$ cat src/rtl/fewcore_pkg.sv
`default_nettype none
// ----------------------------------------------------------------------------
// fewcore_pkg : shared widths, boot address and queue entry type for fetch
// Revision    : 1.0
// ----------------------------------------------------------------------------
package fewcore_pkg;

  localparam int XLEN       = 32;
  localparam int INST_BYTES = 4;

  localparam logic [XLEN-1:0] DEFAULT_RESET_PC = 32'h0000_0000;

  typedef struct packed {
    logic [XLEN-1:0] pc;
    logic [XLEN-1:0] inst;
  } fq_entry_t;

  function automatic logic [XLEN-1:0] align_pc(input logic [XLEN-1:0] addr);
    return {addr[XLEN-1:2], 2'b00};
  endfunction

  // Sequential fetch address; wraps naturally at 2^XLEN.
  function automatic logic [XLEN-1:0] next_pc(input logic [XLEN-1:0] addr);
    return addr + XLEN'(INST_BYTES);
  endfunction

endpackage
`default_nettype wire

$ cat src/rtl/fq_fifo.sv
`default_nettype none
// ----------------------------------------------------------------------------
// fq_fifo : ring buffer of {pc, inst} entries with push, pop, flush and count
// Revision: 1.0
// ----------------------------------------------------------------------------
module fq_fifo
  import fewcore_pkg::*;
#(
  parameter int DEPTH = 4
) (
  input  logic                         clk,
  input  logic                         rst,
  input  logic                         push,
  input  fq_entry_t                    push_data,
  input  logic                         pop,
  input  logic                         flush,
  output fq_entry_t                    head_data,
  output logic [$clog2(DEPTH+1)-1:0]   count,
  output logic                         empty
);

  localparam int PTR_W = $clog2(DEPTH);
  localparam int CNT_W = $clog2(DEPTH + 1);

  fq_entry_t        mem_q [DEPTH];
  logic [PTR_W-1:0] head_q, head_d;
  logic [PTR_W-1:0] tail_q, tail_d;
  logic [CNT_W-1:0] count_q, count_d;
  logic             do_push;
  logic             do_pop;
  logic             full;

  always_comb begin
    do_push = push & ~flush;
    do_pop  = pop & ~flush & (count_q != '0);
    head_d  = head_q;
    tail_d  = tail_q;
    count_d = count_q;
    if (flush) begin
      head_d  = tail_q;
      count_d = '0;
    end else begin
      if (do_push) tail_d = tail_q + 1'b1;
      if (do_pop)  head_d = head_q + 1'b1;
      case ({do_push, do_pop})
        2'b10:   count_d = count_q + 1'b1;
        2'b01:   count_d = count_q - 1'b1;
        default: count_d = count_q;
      endcase
    end
  end

  always_ff @(posedge clk or posedge rst) begin
    if (rst) begin
      head_q  <= '0;
      tail_q  <= '0;
      count_q <= '0;
    end else begin
      head_q  <= head_d;
      tail_q  <= tail_d;
      count_q <= count_d;
    end
  end

  // Entry storage carries no reset; contents only matter while counted.
  always_ff @(posedge clk) begin
    if (do_push) mem_q[tail_q] <= push_data;
  end

  assign full      = (count_q == CNT_W'(DEPTH));
  assign empty     = (count_q == '0);
  assign count     = count_q;
  assign head_data = mem_q[head_q];

  a_no_overflow: assert property (@(posedge clk) disable iff (rst)
    !(do_push && !do_pop && full));

endmodule
`default_nettype wire

$ cat src/rtl/fetch_queue.sv
`default_nettype none
// ----------------------------------------------------------------------------
// fetch_queue : instruction fetch issue/pending control in front of fq_fifo
// Revision    : 1.0
// ----------------------------------------------------------------------------
module fetch_queue
  import fewcore_pkg::*;
#(
  parameter int              DEPTH    = 4,
  parameter logic [XLEN-1:0] RESET_PC = DEFAULT_RESET_PC
) (
  input  logic            clk,
  input  logic            reset,
  output logic [XLEN-1:0] imem_addr,
  output logic            imem_req,
  input  logic            imem_ready,
  input  logic            imem_rvalid,
  input  logic [XLEN-1:0] imem_rdata,
  input  logic            originPc,
  input  logic [XLEN-1:0] pcBranch,
  output logic            inst_valid,
  input  logic            inst_ready,
  output logic [XLEN-1:0] inst_out,
  output logic [XLEN-1:0] pc_out
);

  localparam int CNT_W = $clog2(DEPTH + 1);

  logic [XLEN-1:0]  fetch_pc_q, fetch_pc_d;
  logic [XLEN-1:0]  req_pc_q, req_pc_d;
  logic             pending_q, pending_d;
  logic             discard_q, discard_d;
  logic [CNT_W-1:0] count;
  logic [CNT_W:0]   inflight;
  logic             fifo_empty;
  logic             accept;
  logic             resp;
  logic             push;
  logic             pop;
  fq_entry_t        push_entry;
  fq_entry_t        head_entry;

  assign inst_valid = ~fifo_empty;
  assign inst_out   = head_entry.inst;
  assign pc_out     = head_entry.pc;
  assign imem_addr  = fetch_pc_q;

  // Queued entries plus the one in flight must leave room for the response.
  always_comb begin
    inflight        = {1'b0, count} + {{CNT_W{1'b0}}, pending_q};
    imem_req        = ~reset & ~originPc & (inflight < (CNT_W+1)'(DEPTH));
    accept          = imem_req & imem_ready;
    resp            = imem_rvalid & pending_q;
    push            = resp & ~discard_q & ~originPc;
    pop             = inst_valid & inst_ready & ~originPc;
    push_entry.pc   = req_pc_q;
    push_entry.inst = imem_rdata;
  end

  always_comb begin
    fetch_pc_d = fetch_pc_q;
    req_pc_d   = req_pc_q;
    pending_d  = pending_q;
    discard_d  = discard_q;
    if (originPc) begin
      fetch_pc_d = align_pc(pcBranch);
      // A response landing in the redirect cycle retires the outstanding
      // request; otherwise it is still out there and must be dropped later.
      pending_d  = pending_q & ~imem_rvalid;
      discard_d  = pending_q & ~imem_rvalid;
    end else begin
      if (resp) begin
        pending_d = 1'b0;
        discard_d = 1'b0;
      end
      if (accept) begin
        pending_d  = 1'b1;
        req_pc_d   = fetch_pc_q;
        fetch_pc_d = next_pc(fetch_pc_q);
      end
    end
  end

  always_ff @(posedge clk or posedge reset) begin
    if (reset) begin
      fetch_pc_q <= align_pc(RESET_PC);
      req_pc_q   <= '0;
      pending_q  <= 1'b0;
      discard_q  <= 1'b0;
    end else begin
      fetch_pc_q <= fetch_pc_d;
      req_pc_q   <= req_pc_d;
      pending_q  <= pending_d;
      discard_q  <= discard_d;
    end
  end

  fq_fifo #(
    .DEPTH (DEPTH)
  ) u_fifo (
    .clk       (clk),
    .rst       (reset),
    .push      (push),
    .push_data (push_entry),
    .pop       (pop),
    .flush     (originPc),
    .head_data (head_entry),
    .count     (count),
    .empty     (fifo_empty)
  );

endmodule
`default_nettype wire

$ cat config.mk
export PLATFORM = asap7
export DESIGN_NAME = fetch_queue
export DESIGN_NICKNAME = d
export VERILOG_FILES = /design/src/rtl/fewcore_pkg.sv /design/src/rtl/fq_fifo.sv /design/src/rtl/fetch_queue.sv
export SDC_FILE = /design/constraint.sdc
export NUM_CORES = 1
export LEC_CHECK = 0
export BUFFER_PORTS_ARGS = -buffer_cell BUFx2_ASAP7_75t_R
export CAP_MARGIN = 20
export CELL_PAD_IN_SITES_DETAIL_PLACEMENT = 1
export CELL_PAD_IN_SITES_GLOBAL_PLACEMENT = 2
export CORE_ASPECT_RATIO = 0.6
export CORE_MARGIN = 1.2
export CORE_UTILIZATION = 43
export CORNER = TC
export CTS_BUF_LIST = BUFx16f_ASAP7_75t_R
export DETAILED_ROUTE_END_ITERATION = 10
export HOLD_SLACK_MARGIN = 15.0
export PLACE_DENSITY_LB_ADDON = 0.1
export SLEW_MARGIN = 40
export SYNTH_ARGS = -nofsm -noshare
export SYNTH_HDL_FRONTEND = slang
export SYNTH_SLANG_ARGS = --single-unit
$ cat constraint.sdc
# times in ps, capacitances in fF
create_clock -name clk -period 825 [get_ports clk]
set_clock_uncertainty 5 [all_clocks]
set_input_delay 41.25 -clock clk [delete_from_list [all_inputs] [get_ports clk]]
set_output_delay 41.25 -clock clk [all_outputs]
set_load 0.5 [all_outputs]
## Word-level counts from Yosys, hierarchy flattened

Memories as Yosys holds them, arrays and structs flattened.
Cells that the tools add are included.

| operators by class | value |
|---|---|
| $add $sub $neg | 6 |
| multipliers | 0 |
| div/mod/pow operators | 0 |
| $lt $le $gt $ge | 1 |
| equality and inequality tests | 2 |
| shift operators | 0 |
| multiplexer cells | 12 |
| bitwise gates (word level) | 17 |
| reductions and logical operators | 9 |

Operators with widths:

| cell | number |
|---|---|
| 32-bit 2-to-1 mux | 2 |
| 32-bit by 3-bit adder with 32-bit output, second input constant | 1 |
| 1-bit bitwise AND | 12 |
| 3-bit nonzero test | 3 |
| 1-bit 2-to-1 mux | 6 |
| 3-bit one-hot mux with 2 select lines | 1 |
| 2-bit nonzero test | 3 |
| 1-bit inverter | 5 |
| 2-bit by 1-bit adder with 2-bit output, second input constant | 2 |
| 3-bit by 1-bit adder with 4-bit output | 1 |
| 4-bit by 3-bit < comparator with 1-bit output, second input constant | 1 |
| 2-bit 2-to-1 mux | 2 |
| 2-bit AND reduction | 2 |
| 3-bit by 1-bit adder with 3-bit output, second input constant | 1 |
| 3-bit zero test | 1 |
| 3-bit 2-to-1 mux | 1 |
| 3-bit by 1-bit subtractor with 3-bit output, second input constant | 1 |
| 2-bit by 1-bit equality test with 1-bit output, second input constant | 1 |
| 2-bit equality test, second input constant | 1 |

| storage, ports and cells | value |
|---|---|
| flip-flop bits (word level) | 73 |
| bits in latches | 0 |
| memory bits (writable) | 256 |
| ROM bits | 0 |
| input bits | 70 |
| word-level logic and storage cells | 55 |
| memories | 1 |

Memories:

| name | words | bits a word | read ports | clocked after memory_dff | wr ports | RTL line | RTL |
|---|---|---|---|---|---|---|---|
| u_fifo.mem_q | 4 | 64 | 1 | 0 | 1 | fq_fifo.sv:25 | `fq_entry_t mem_q [DEPTH];` |

## Depth between registers and ports, before layout

Gate-level depths: netlist of the first run.

| depth | value |
|---|---|
| depth in word-level cells | 9 |
| mapped depth | 7 |
| depth with buffers taken out | 5 |

## By module

Synthesis of the first run repeated with hierarchy kept, for this count alone.

| second synthesis, totals | value |
|---|---|
| cell total of the unflattened synthesis | 1,730 |
| area, all modules | 228.469 µm² |

By module, submodules not included:

| module | instances | cells each | area each (µm²) | seq. area each (µm²) |
|---|---|---|---|---|
| fq_fifo | 1 | 1,368 | 178.547 | 77.303 |
| fetch_queue | 1 | 362 | 49.922 | 23.503 |

## Least setup slack after synthesis of the first run

Ideal clock, no wire load.

| path | value |
|---|---|
| path kind | register to register |
| start point | register fetch_pc_q[5] (netlist: imem_addr[5]) |
| end point | register fetch_pc_q[24] (netlist: imem_addr[24]) |
| library setup time | 8.7 ps |
| data arrival time | 283.1 ps |
| path slack | 528.2 ps |
| stages on the path, launching flop included | 7 |
| path buffers | 1 |
| clock period less this slack | 296.8 ps |
| path through | DFFASRHQNx1 -> OR5x2 -> OR3x1 -> BUFx6f -> OR3x1 -> OA211x2 -> OR3x1 |

| between the ends | value |
|---|---|
| word-level cells in the longest chain between the ends | 3 |

Ends and longest elaborated chain:

| what | RTL line | RTL |
|---|---|---|
| start: declaration | fetch_queue.sv:29 | `logic [XLEN-1:0] fetch_pc_q, fetch_pc_d;` |
| start signal: assignment | fetch_queue.sv:86 | `fetch_pc_q <= align_pc(RESET_PC);` |
| start signal: assignment | fetch_queue.sv:91 | `fetch_pc_q <= fetch_pc_d;` |
| 32-bit by 3-bit adder with 32-bit output | fewcore_pkg.sv:24 | `return addr + XLEN'(INST_BYTES);` |
| 32-bit 2-to-1 mux | fetch_queue.sv:76 | `if (accept) begin` |
| 32-bit 2-to-1 mux | fetch_queue.sv:65 | `if (originPc) begin` |

No other way between the ends. The select of a mux whose other input is x is not followed.
A chain may end at the register's enable or synchronous reset.

## Final worst setup path of the first run

| path | value |
|---|---|
| start point | register u_fifo.head_q[0] |
| end point | output pc_out[19] |

| between the ends | value |
|---|---|
| word-level cells in the longest chain between the ends | 1 |

Ends and longest elaborated chain:

| what | RTL line | RTL |
|---|---|---|
| start: declaration | fq_fifo.sv:26 | `logic [PTR_W-1:0] head_q, head_d;` |
| start signal: assignment | fq_fifo.sv:55 | `head_q <= '0;` |
| start signal: assignment | fq_fifo.sv:59 | `head_q <= head_d;` |
| memory 4 x 64 bit | n/a |  |
| end: declaration | fetch_queue.sv:24 | `output logic [XLEN-1:0] pc_out` |

No other way between the ends.

==> results of run 1 <==
[cells in the final DEF, fill, tap and decap left out, types with 4 or more instances in the layout]
cell type    count
AND2x2         173
AND3x1          14
AND4x1           5
AO21x1         258
AO221x1          4
AO22x1           5
AO32x1          13
AOI21x1        100
BUFx10           5
BUFx16f         26
BUFx2          294
BUFx3            8
BUFx6f           5
DFFASRHQNx1     69
DFFHQNx1       248
INVx1          143
INVx2            5
INVx3            5
NAND2x1        114
NOR2x1         111
NOR3x1           4
OA211x2         67
OA21x2          56
OAI21x1         32
OR2x2           39
OR3x1           26
OR4x1            6
OR5x1           10
TIEHIx1         69
TIELOx1          4
XNOR2x2          7
[final cells by class]
class / instances / area, sq um / share of cell area
Clock buffer: 20 / 6.42 / 0.0258
Clock inverter: 12 / 0.802 / 0.00322
Tie cell: 73 / 3.19 / 0.0128
Tap cell: 158 / 4.61 / 0.0185
Inverter: 143 / 6.31 / 0.0254
Sequential cell: 317 / 98.5 / 0.396
Multi-Input combinational cell: 1053 / 102 / 0.408
Timing Repair Buffer: 324 / 27.5 / 0.111
[flip-flops by register name (all words and copies together), names as in the netlist]
name / flops
u_fifo.tail_q: 2
u_fifo.head_q: 2
u_fifo.count: 3
imem_addr: 30
discard_q: 1
req_pc_q: 30
u_fifo.mem_q: 248
pending_q: 1
[power breakdown]
| group | internal (uW) | switching [uW] |
|---|---|---|
| clock network | 172 | 167 |
| logic | 442 | 355 |
| registers | 770 | 127 |
[metal layers]
layer | vias up | routed length (microns) | track usage | share of wire
M4 | 153 | 322 | 0.0205 | 0.063
M7 | - | 0 | 0 | 0
M2 | 8641 | 2300 | 0.251 | 0.45
M6 | 0 | 0 | 0 | 0
M5 | 0 | 165 | 0.0173 | 0.032
M3 | 576 | 2300 | 0.191 | 0.45
M1 | 5923 | - | - | -
[stage by stage]
stage	setup WS, ps	cell area, sq um	hold slack [ps]
final	335	249	18.3
after global routing	315	249	16.1
after CTS	346	246	15.1
after detailed placement	333	229	46.7
after global placement	312	228	46.2
after floorplan	528	219	44.4
[critical path, delay by kind of cell, from the launching register on]
| family | cells | cell delay (ps) |
|---|---|---|
| and+or+nand+nor | 1 | 52 |
| buffers and inverters | 4 | 170 |
| AOI/OAI and AO/OA | 2 | 36 |
| DFF | 1 | 59 |
[path summary, 6_finish.rpt]
path / start / endpoint / slack, ps / cells past startpoint
max: u_fifo.head_q[0]$_DFFE_PP0P_ / pc_out[19] / 335 / 7
min: imem_rdata[18] / u_fifo.mem_q[0][18]$_DFFE_PP_ / 18 / 4
max reg2reg: u_fifo.count[0]$_DFFE_PP0P_ / imem_addr[15]$_DFFE_PP0P_ / 417 / 7
min reg2reg: u_fifo.mem_q[1][55]$_DFFE_PP_ / u_fifo.mem_q[1][55]$_DFFE_PP_ / 46 / 1
min in group asynchronous: reset / u_fifo.count[1]$_DFFE_PP0P_ / 22 / 5
max in group asynchronous: reset / req_pc_q[25]$_DFFE_PP0P_ / 699 / 7
[cells by family (layout without fill, tap and decap cells)]
family / count (synthesis) / count (layout) / share of synthesized area
AO/OA/AOI/OAI: 540 / 540 / 0.256
other: 2 / 73 / 0.000406
buffers and inverters: 264 / 499 / 0.0712
AND/OR/NAND/NOR: 505 / 505 / 0.209
XOR/XNOR: 8 / 8 / 0.00602
flip-flops: 317 / 317 / 0.457
==> results.txt, run 1 <==
fraction of layout instances using a drive strength above 1 - 0.361
Critical Path Fanout Max - 109
most frequent cell after synthesis - AO21x1
Final Max Tran Viols - 0
min cycle time layout - 490 ps
endpoints failing hold - 0
critical path type - reg -> out
DRC Markers - 0
Filler Cells Inserted - 3,348
Cell Pwr Density - 8170 nW/um^2
Placement Rows - 63
yosys warns - 1
Via density - 7.28
vias in the first global route - 14,600
CP max-delay cell - BUFx6f
hold_buf cts - 131
pin count of the biggest net entering global routing - 113
total number of vias - 15,300
Peak Freq - 2040 MHz
Post-synth top cells - AO21x1, DFFHQNx1, AND2x2
DIE AREA - 618 sq um
I/O Pins - 168
Detail Route Antenna Nets - 0
CP arrival - 444 ps
Clock Path Buffers - 3
Power Total - 2030 uW
first drt pass iteration count - 4
ys flop type - DFFHQNx1
Async SR Flop Fraction - 0.218
count of input and output buffers - 161
CTS tree - built
ant diodes - 0
final cycle utilization of the critical path - 0.594
wire length per cell - 2.42 microns
Max Cap Viol - 0
Total GRT Usage - 0.0984
H-tree depth - 1
area leader, netlist - DFFHQNx1
unrepaired setup endpoints after global routing - false
Syn Inst Count - 1,636
status - finished, final reports clean
Die X - 31.3 microns
synthesis-stage register bit count - 317
sequential-to-total area share from yosys stat - 0.457
worst-margin pin slew - 195 ps
Clock Sinks - 317
CORE AREA - 491 sq um
Max stage delay on crit path - 70 ps
setup TNS - 0 ps
Util after Layout - 0.507
root buf cell - BUFx16f
first-pass GRT wire length - 7820 microns
die height - 19.7 microns
relative slew slack - 0.391
post_cts resized - 0
Routability Congestion - 0.537
Post-Syn Area - 215 sq um
Num CTS Buffers - 18
CP endpoint kind - output pin
clk slew on worst S/H paths - 19 ps
setup repair bufs after CTS - 0
Routed WL - 5090 microns
final setup fails - 0
Synth area leaders - DFFHQNx1, DFFASRHQNx1, AO21x1, AND2x2, AOI21x1
Synth top area share - 0.336
Synth-to-Final Area Change - 15.5%
HPWL after DPL - 3170 microns
grt ovf - 0
final non-filler cell total - 2,100
cell breakdown of the critical path - BUFx10 -> BUFx24 -> BUFx6f -> OR2x2 -> OAI21x1 -> AO21x1 -> BUFx2
Worst EP required - 779 ps
drt initial violations - 336
Leak Pwr - 0.215 uW
Clock Latency Late Sink - 74 ps
Initial Util - 0.439
dpl cells - 1,926
CP Launch Type - flop
average cell area after synthesis - 0.132 sq um
Synth cell types - 32
hold crit path type - in -> reg
Final nets - 2,000
Worst VDD drop - 3.39 mV
No activity file was read; power rests on OpenSTA's default activity.
==> run 2, diff against run 1 <==
--- a/config.mk
+++ b/config.mk
@@ -11,7 +11,7 @@
 export CELL_PAD_IN_SITES_GLOBAL_PLACEMENT = 2
 export CORE_ASPECT_RATIO = 0.6
 export CORE_MARGIN = 1.2
-export CORE_UTILIZATION = 43
+export CORE_UTILIZATION = 36
 export CORNER = TC
 export CTS_BUF_LIST = BUFx16f_ASAP7_75t_R
 export DETAILED_ROUTE_END_ITERATION = 10
==> constraint.sdc (replaced) <==
# times in ps, capacitances in fF
create_clock -name clk -period 410 [get_ports clk]
set_clock_uncertainty 5 [all_clocks]
set_input_delay 20.5 -clock clk [delete_from_list [all_inputs] [get_ports clk]]
set_output_delay 20.5 -clock clk [all_outputs]
set_load 0.5 [all_outputs]
==> run 2 against run 1 <==
Register-to-register slack worse by 370 ps. Worst setup slack worse by 320 ps. Hold slack better by 1.4 ps. Cell count increased by 7.2%. Die area increased by 17%. First-iteration DRC count fell by 13%. Largest power group unchanged.
==> results.txt, run 2 (synthesized netlist as in run 1, its figures left out) <==
Worst Setup SP - u_fifo.head_q[0]$_DFFE_PP0P_
max reg flops - 248
DRC Markers - 0
CTS tree - built
reg2reg start - pending_q$_DFFE_PP0P_
wire length per cell - 2.43 microns
worst-margin pin slew - 161 ps
CP endpoint kind - output pin
Via density - 7.03
grt ovf - 0
H-tree depth - 1
ant diodes - 0
endpoints failing hold - 0
I/O Pins - 168
Leak Pwr - 0.221 uW
Clock Sinks - 317
die height - 21.3 microns
Critical Path Fanout Max - 60
most common cell after layout, fill and taps aside - BUFx2
root buf cell - BUFx16f
commonest cells after routing, fill and taps aside - BUFx2, AO21x1, DFFHQNx1
CP Launch Type - flop
final setup fails - 0
critical path type - reg -> out
largest reg by FF count - u_fifo.mem_q
M3 WL - 2390 microns
Final Max Tran Viols - 0
setup slack, reg-to-reg - 47 ps
Synth-to-Final Area Change - 19.6%
Power Total - 4160 uW
Cell Pwr Density - 16,100 nW/um^2
Final nets - 2,137
Clock Latency Late Sink - 75 ps
M2 wire length - 2640 microns
Worst VDD drop - 5.59 mV
final cycle utilization of the critical path - 0.953
Routed WL - 5480 microns
CORE AREA - 588 sq um
worst reg2reg path endpoint - u_fifo.mem_q[2][23]$_DFFE_PP_
first-pass GRT wire length - 8320 microns
DIE AREA - 725 sq um
Die X - 34.0 microns
status - finished, final reports clean
Num CTS Buffers - 18
WL M4 - 282 microns
count of input and output buffers - 161
Max Cap Viol - 0
CP arrival - 365 ps
drt initial violations - 291
CP endpoint - inst_out[2]
Initial Util - 0.367
Total GRT Usage - 0.0894
HPWL after DPL - 3530 microns
setup TNS - 0 ps
post_cts resized - 0
relative slew slack - 0.498
first drt pass iteration count - 4
Worst EP required - 385 ps
min cycle time layout - 391 ps
Peak Freq - 2560 MHz
Filler Cells Inserted - 3,772
hold crit path type - in -> reg
Placement Rows - 69
fraction of layout instances using a drive strength above 1 - 0.403
Reg2Reg Depth - 7
Routability Congestion - 0.538
Clock Path Buffers - 3
pin count of the biggest net entering global routing - 96
unrepaired setup endpoints after global routing - false
total number of vias - 15,800
Detail Route Antenna Nets - 0
clk slew on worst S/H paths - 16 ps
vias in the first global route - 15,100
==> run 2: changes by cell type in the layout (fill, tap and decap cells not counted) <==
cell     previous run  this run
BUFx24              2         1
INVx3               5         1
BUFx2             294       417
INVx5               2         0
BUFx4               1         0
BUFx16f            26        20
BUFx3               8        21
BUFx12f             2         0
BUFx6f              5        17
BUFx10              5         3
INVx2               5        10
INVx1             143       145
==> run 2: area by class of cell <==
| cell class | instances | area [sq um] | share of cell area |
|---|---|---|---|
| tie cells | 73 | 3.19 | 0.0124 |
| inverters | 143 | 6.30 | 0.0244 |
| multi-input cells | 1053 | 102 | 0.394 |
| well taps | 173 | 5.04 | 0.0196 |
| clock inverters | 13 | 0.700 | 0.00272 |
| clock buffers | 19 | 6.09 | 0.0237 |
| flip-flops and latches | 317 | 98.5 | 0.382 |
| repair buffers | 461 | 36.3 | 0.141 |
==> run 2: worst max-delay path: stages, from the launching register on <==
cell and delay (ps):
DFFASRHQNx1 77, BUFx10 42, BUFx24 42, NAND2x1 29
OA211x2 30, AO21x1 16, BUFx2 18
==> run 2: timing repair <==
action	in CTS	in global routing
hold buffers	256	0
setup endpoints to repair	0	2
hold endpoints to repair	199	0
setup buffers	0	3
==> run 2: per-layer routing <==
metal / share of wire / GRT usage
M2: 0.48 / 0.238
M7: 0 / 0
M4: 0.052 / 0.0185
M6: 0 / 0
M5: 0.029 / 0.0153
M3: 0.44 / 0.165
==> run 2: worst min path at each step <==
| stage | from | endpoint | slack, ps | cells past startpoint |
|---|---|---|---|---|
| final | imem_rdata[30] | u_fifo.mem_q[1][30]$_DFFE_PP_ | 20 | 5 |
| after detailed placement | pcBranch[3] | imem_addr[3]$_DFFE_PP0P_ | 44 | 2 |
| after global placement | pcBranch[3] | imem_addr[3]$_DFFE_PP0P_ | 44 | 2 |
| after CTS | imem_rdata[30] | u_fifo.mem_q[1][30]$_DFFE_PP_ | 15 | 5 |
| after floorplan | imem_rdata[24] | u_fifo.mem_q[1][24]$_DFFE_PP_ | 24 | 1 |
| after global routing | imem_rdata[15] | u_fifo.mem_q[2][15]$_DFFE_PP_ | 18 | 5 |
==> run 2: stage by stage <==
| stage | area [sq um] | util | instances | hold WS [ps] | worst slack, ps |
|---|---|---|---|---|---|
| 3_3_place_gp | 231 | 0.393 | 1957 | 44.5 | 70.0 |
| 2_1_floorplan | 219 | - | 1707 | 23.7 | 113 |
| 3_5_place_dp | 232 | 0.394 | 1960 | 44.2 | 67.9 |
| 6_report | 258 | 0.439 | 2252 | 19.8 | 19.3 |
| 4_1_cts | 257 | 0.437 | 2248 | 15.1 | 31.7 |
| 5_1_grt | 258 | 0.439 | 2252 | 17.6 | 11.0 |
==> run 2: report_power, final <==
part,switching (uW),internal (uW)
Sequential,257,1550
Combinational,743,949
Clock,332,327
Total,1330,2830
==> run 3, diff against run 2 <==
--- a/config.mk
+++ b/config.mk
@@ -17,6 +17,7 @@
 export DETAILED_ROUTE_END_ITERATION = 10
 export HOLD_SLACK_MARGIN = 15.0
 export PLACE_DENSITY_LB_ADDON = 0.1
+export RECOVER_POWER = 100
 export SLEW_MARGIN = 40
 export SYNTH_ARGS = -nofsm -noshare
 export SYNTH_HDL_FRONTEND = slang
==> run 3 against run 2 <==
Worst setup slack lost 3.6 ps. Wire length rose by 0.13%. Sequential share of layout area grew 0.17 points. Non-clock buffer count unchanged. Sequential power about the same. Critical endpoint unchanged. Largest cell class unchanged.
==> results.txt, run 3 (synthesized netlist as in run 1, its figures left out) <==
Reg area - 98.5 sq um
M3 WL - 2390 microns
largest reg by FF count - u_fifo.mem_q
WL M4 - 296 microns
CTS tree - built
CP arrival - 369 ps
Internal Power - 2820 uW
status - finished, final reports clean
max reg flops - 248
Max stage delay on crit path - 76 ps
critical path type - reg -> out
post_cts resized - 0
CP bufs+invs - 3
Switch Pwr - 1330 uW
Max Cap Viol - 0
Routed WL - 5480 microns
Flop pwr share - 0.436
Detail Route Antenna Nets - 0
DRC Markers - 0
total number of vias - 15,900
Clock Path Buffers - 3
placed cell areas - 232 sq um
M2 wire length - 2630 microns
reg2reg start - pending_q$_DFFE_PP0P_
Total GRT Usage - 0.0894
final setup fails - 0
HPWL after DPL - 3530 microns
worst-margin pin slew - 227 ps
Final nets - 2,137
commonest cells after routing, fill and taps aside - BUFx2, AO21x1, DFFHQNx1
pin count of the biggest net entering global routing - 96
drt initial violations - 273
setup slack, reg-to-reg - 28 ps
Design Area, Final - 257 sq um
Die X - 34.0 microns
Num CTS Buffers - 18
Worst Setup SP - u_fifo.head_q[0]$_DFFE_PP0P_
relative slew slack - 0.289
Clock Latency Late Sink - 75 ps
fraction of layout instances using a drive strength above 1 - 0.402
setup TNS - 0 ps
Critical Path Fanout Max - 60
Worst EP required - 385 ps
first-pass GRT wire length - 8320 microns
first drt pass iteration count - 4
final cycle utilization of the critical path - 0.962
die height - 21.3 microns
final worst slack - 15.7 ps
Initial Util - 0.367
H-tree depth - 1
grt ovf - 0
CP top delay family - buffers and inverters
Logic pwr share - 0.406
cell breakdown of the critical path - BUFx10 -> BUFx24 -> NAND2x1 -> OA211x2 -> AO21x1 -> BUFx2
DIE AREA - 725 sq um
Placement Rows - 69
Clock Sinks - 317
hold crit path type - in -> reg
Peak Freq - 2540 MHz
wire length per cell - 2.43 microns
Via density - 7.07
worst hold start - imem_rdata[30]
CP endpoint kind - output pin
most common cell after layout, fill and taps aside - BUFx2
CP max-delay cell - DFFASRHQNx1
clk slew on worst S/H paths - 16 ps
vias in the first global route - 15,100
area of the multi-input gates - 102 sq um
Synth-to-Final Area Change - 19.1%
count of input and output buffers - 161
unrepaired setup endpoints after global routing - false
endpoints failing hold - 0
Post-Place Worst Slack - 67.9 ps
CORE AREA - 588 sq um
Clk pwr share - 0.159
Cell Pwr Density - 16,200 nW/um^2
Leak Pwr - 0.218 uW
Routability Congestion - 0.538
root buf cell - BUFx16f
switching share of power - 0.320
Worst VDD drop - 5.55 mV
I/O Pins - 168
Final Max Tran Viols - 0
Filler Cells Inserted - 3,777
ant diodes - 0
min cycle time layout - 394 ps
CP Launch Type - flop
[run 3: cell types whose count changed in the layout (fill, tap and decap cells not counted)]
cell,before,now
BUFx3,21,10
INVx2,10,9
BUFx6f,17,6
BUFx2,417,440
INVx1,145,146
BUFx10,3,2
[run 3: per-layer routing]
| metal | share of wire | GRT usage |
|---|---|---|
| M4 | 0.054 | 0.0185 |
| M6 | 0 | 0 |
| M7 | 0 | 0 |
| M5 | 0.029 | 0.0153 |
| M2 | 0.48 | 0.238 |
| M3 | 0.44 | 0.165 |
[run 3: path summary, 6_finish.rpt]
kind                                                       to  depth (start not counted)
max in group asynchronous            req_pc_q[23]$_DFFE_PP0P_                          6
min in group asynchronous            imem_addr[7]$_DFFE_PP0P_                          6
worst max register to register   u_fifo.mem_q[1][2]$_DFFE_PP_                          6
worst max-delay path                              inst_out[2]                          6
worst min-delay path            u_fifo.mem_q[1][30]$_DFFE_PP_                          5
worst min register to register  u_fifo.mem_q[1][34]$_DFFE_PP_                          1
[run 3: final cells by class]
class | instances | share of cell area
Multi-Input combinational cell | 1053 | 0.396
Clock inverter | 13 | 0.00273
Clock buffer | 19 | 0.0238
Tie cell | 73 | 0.0124
Tap cell | 173 | 0.0197
Sequential cell | 317 | 0.384
Inverter | 143 | 0.0245
Timing Repair Buffer | 461 | 0.137
[run 3: worst min-delay path, delay by kind of cell]
kind / cells / cell delay (ps)
buf+inv: 4 / 70
compound gates: 1 / 21
[run 3: power groups by stage]
stage	Clock, uW	Combinational [uW]	Sequential (uW)
global route	698	1790	1830
global placement	0	1570	1840
CTS	673	1700	1810
finish	659	1680	1810
floorplan	0	1240	1810
detailed placement	0	1610	1840
[run 3: what timing repair did]
| item | CTS | global route |
|---|---|---|
| endpoints found under the hold margin | 199 | 0 |
| setup buffers | 0 | 3 |
| setup endpoints to repair | 0 | 2 |
| hold buffers | 256 | 0 |
[run 3: through the flow]
| step | cells | hold WS [ps] | total power, uW | util |
|---|---|---|---|---|
| finish | 2252 | 20.2 | 4150 | 0.437 |
| CTS | 2248 | 15.1 | 4180 | 0.437 |
| floorplan | 1707 | 23.7 | 3040 | - |
| detailed placement | 1960 | 44.2 | 3450 | 0.394 |
| global route | 2252 | 17.6 | 4320 | 0.437 |
| global placement | 1957 | 44.5 | 3420 | 0.393 |
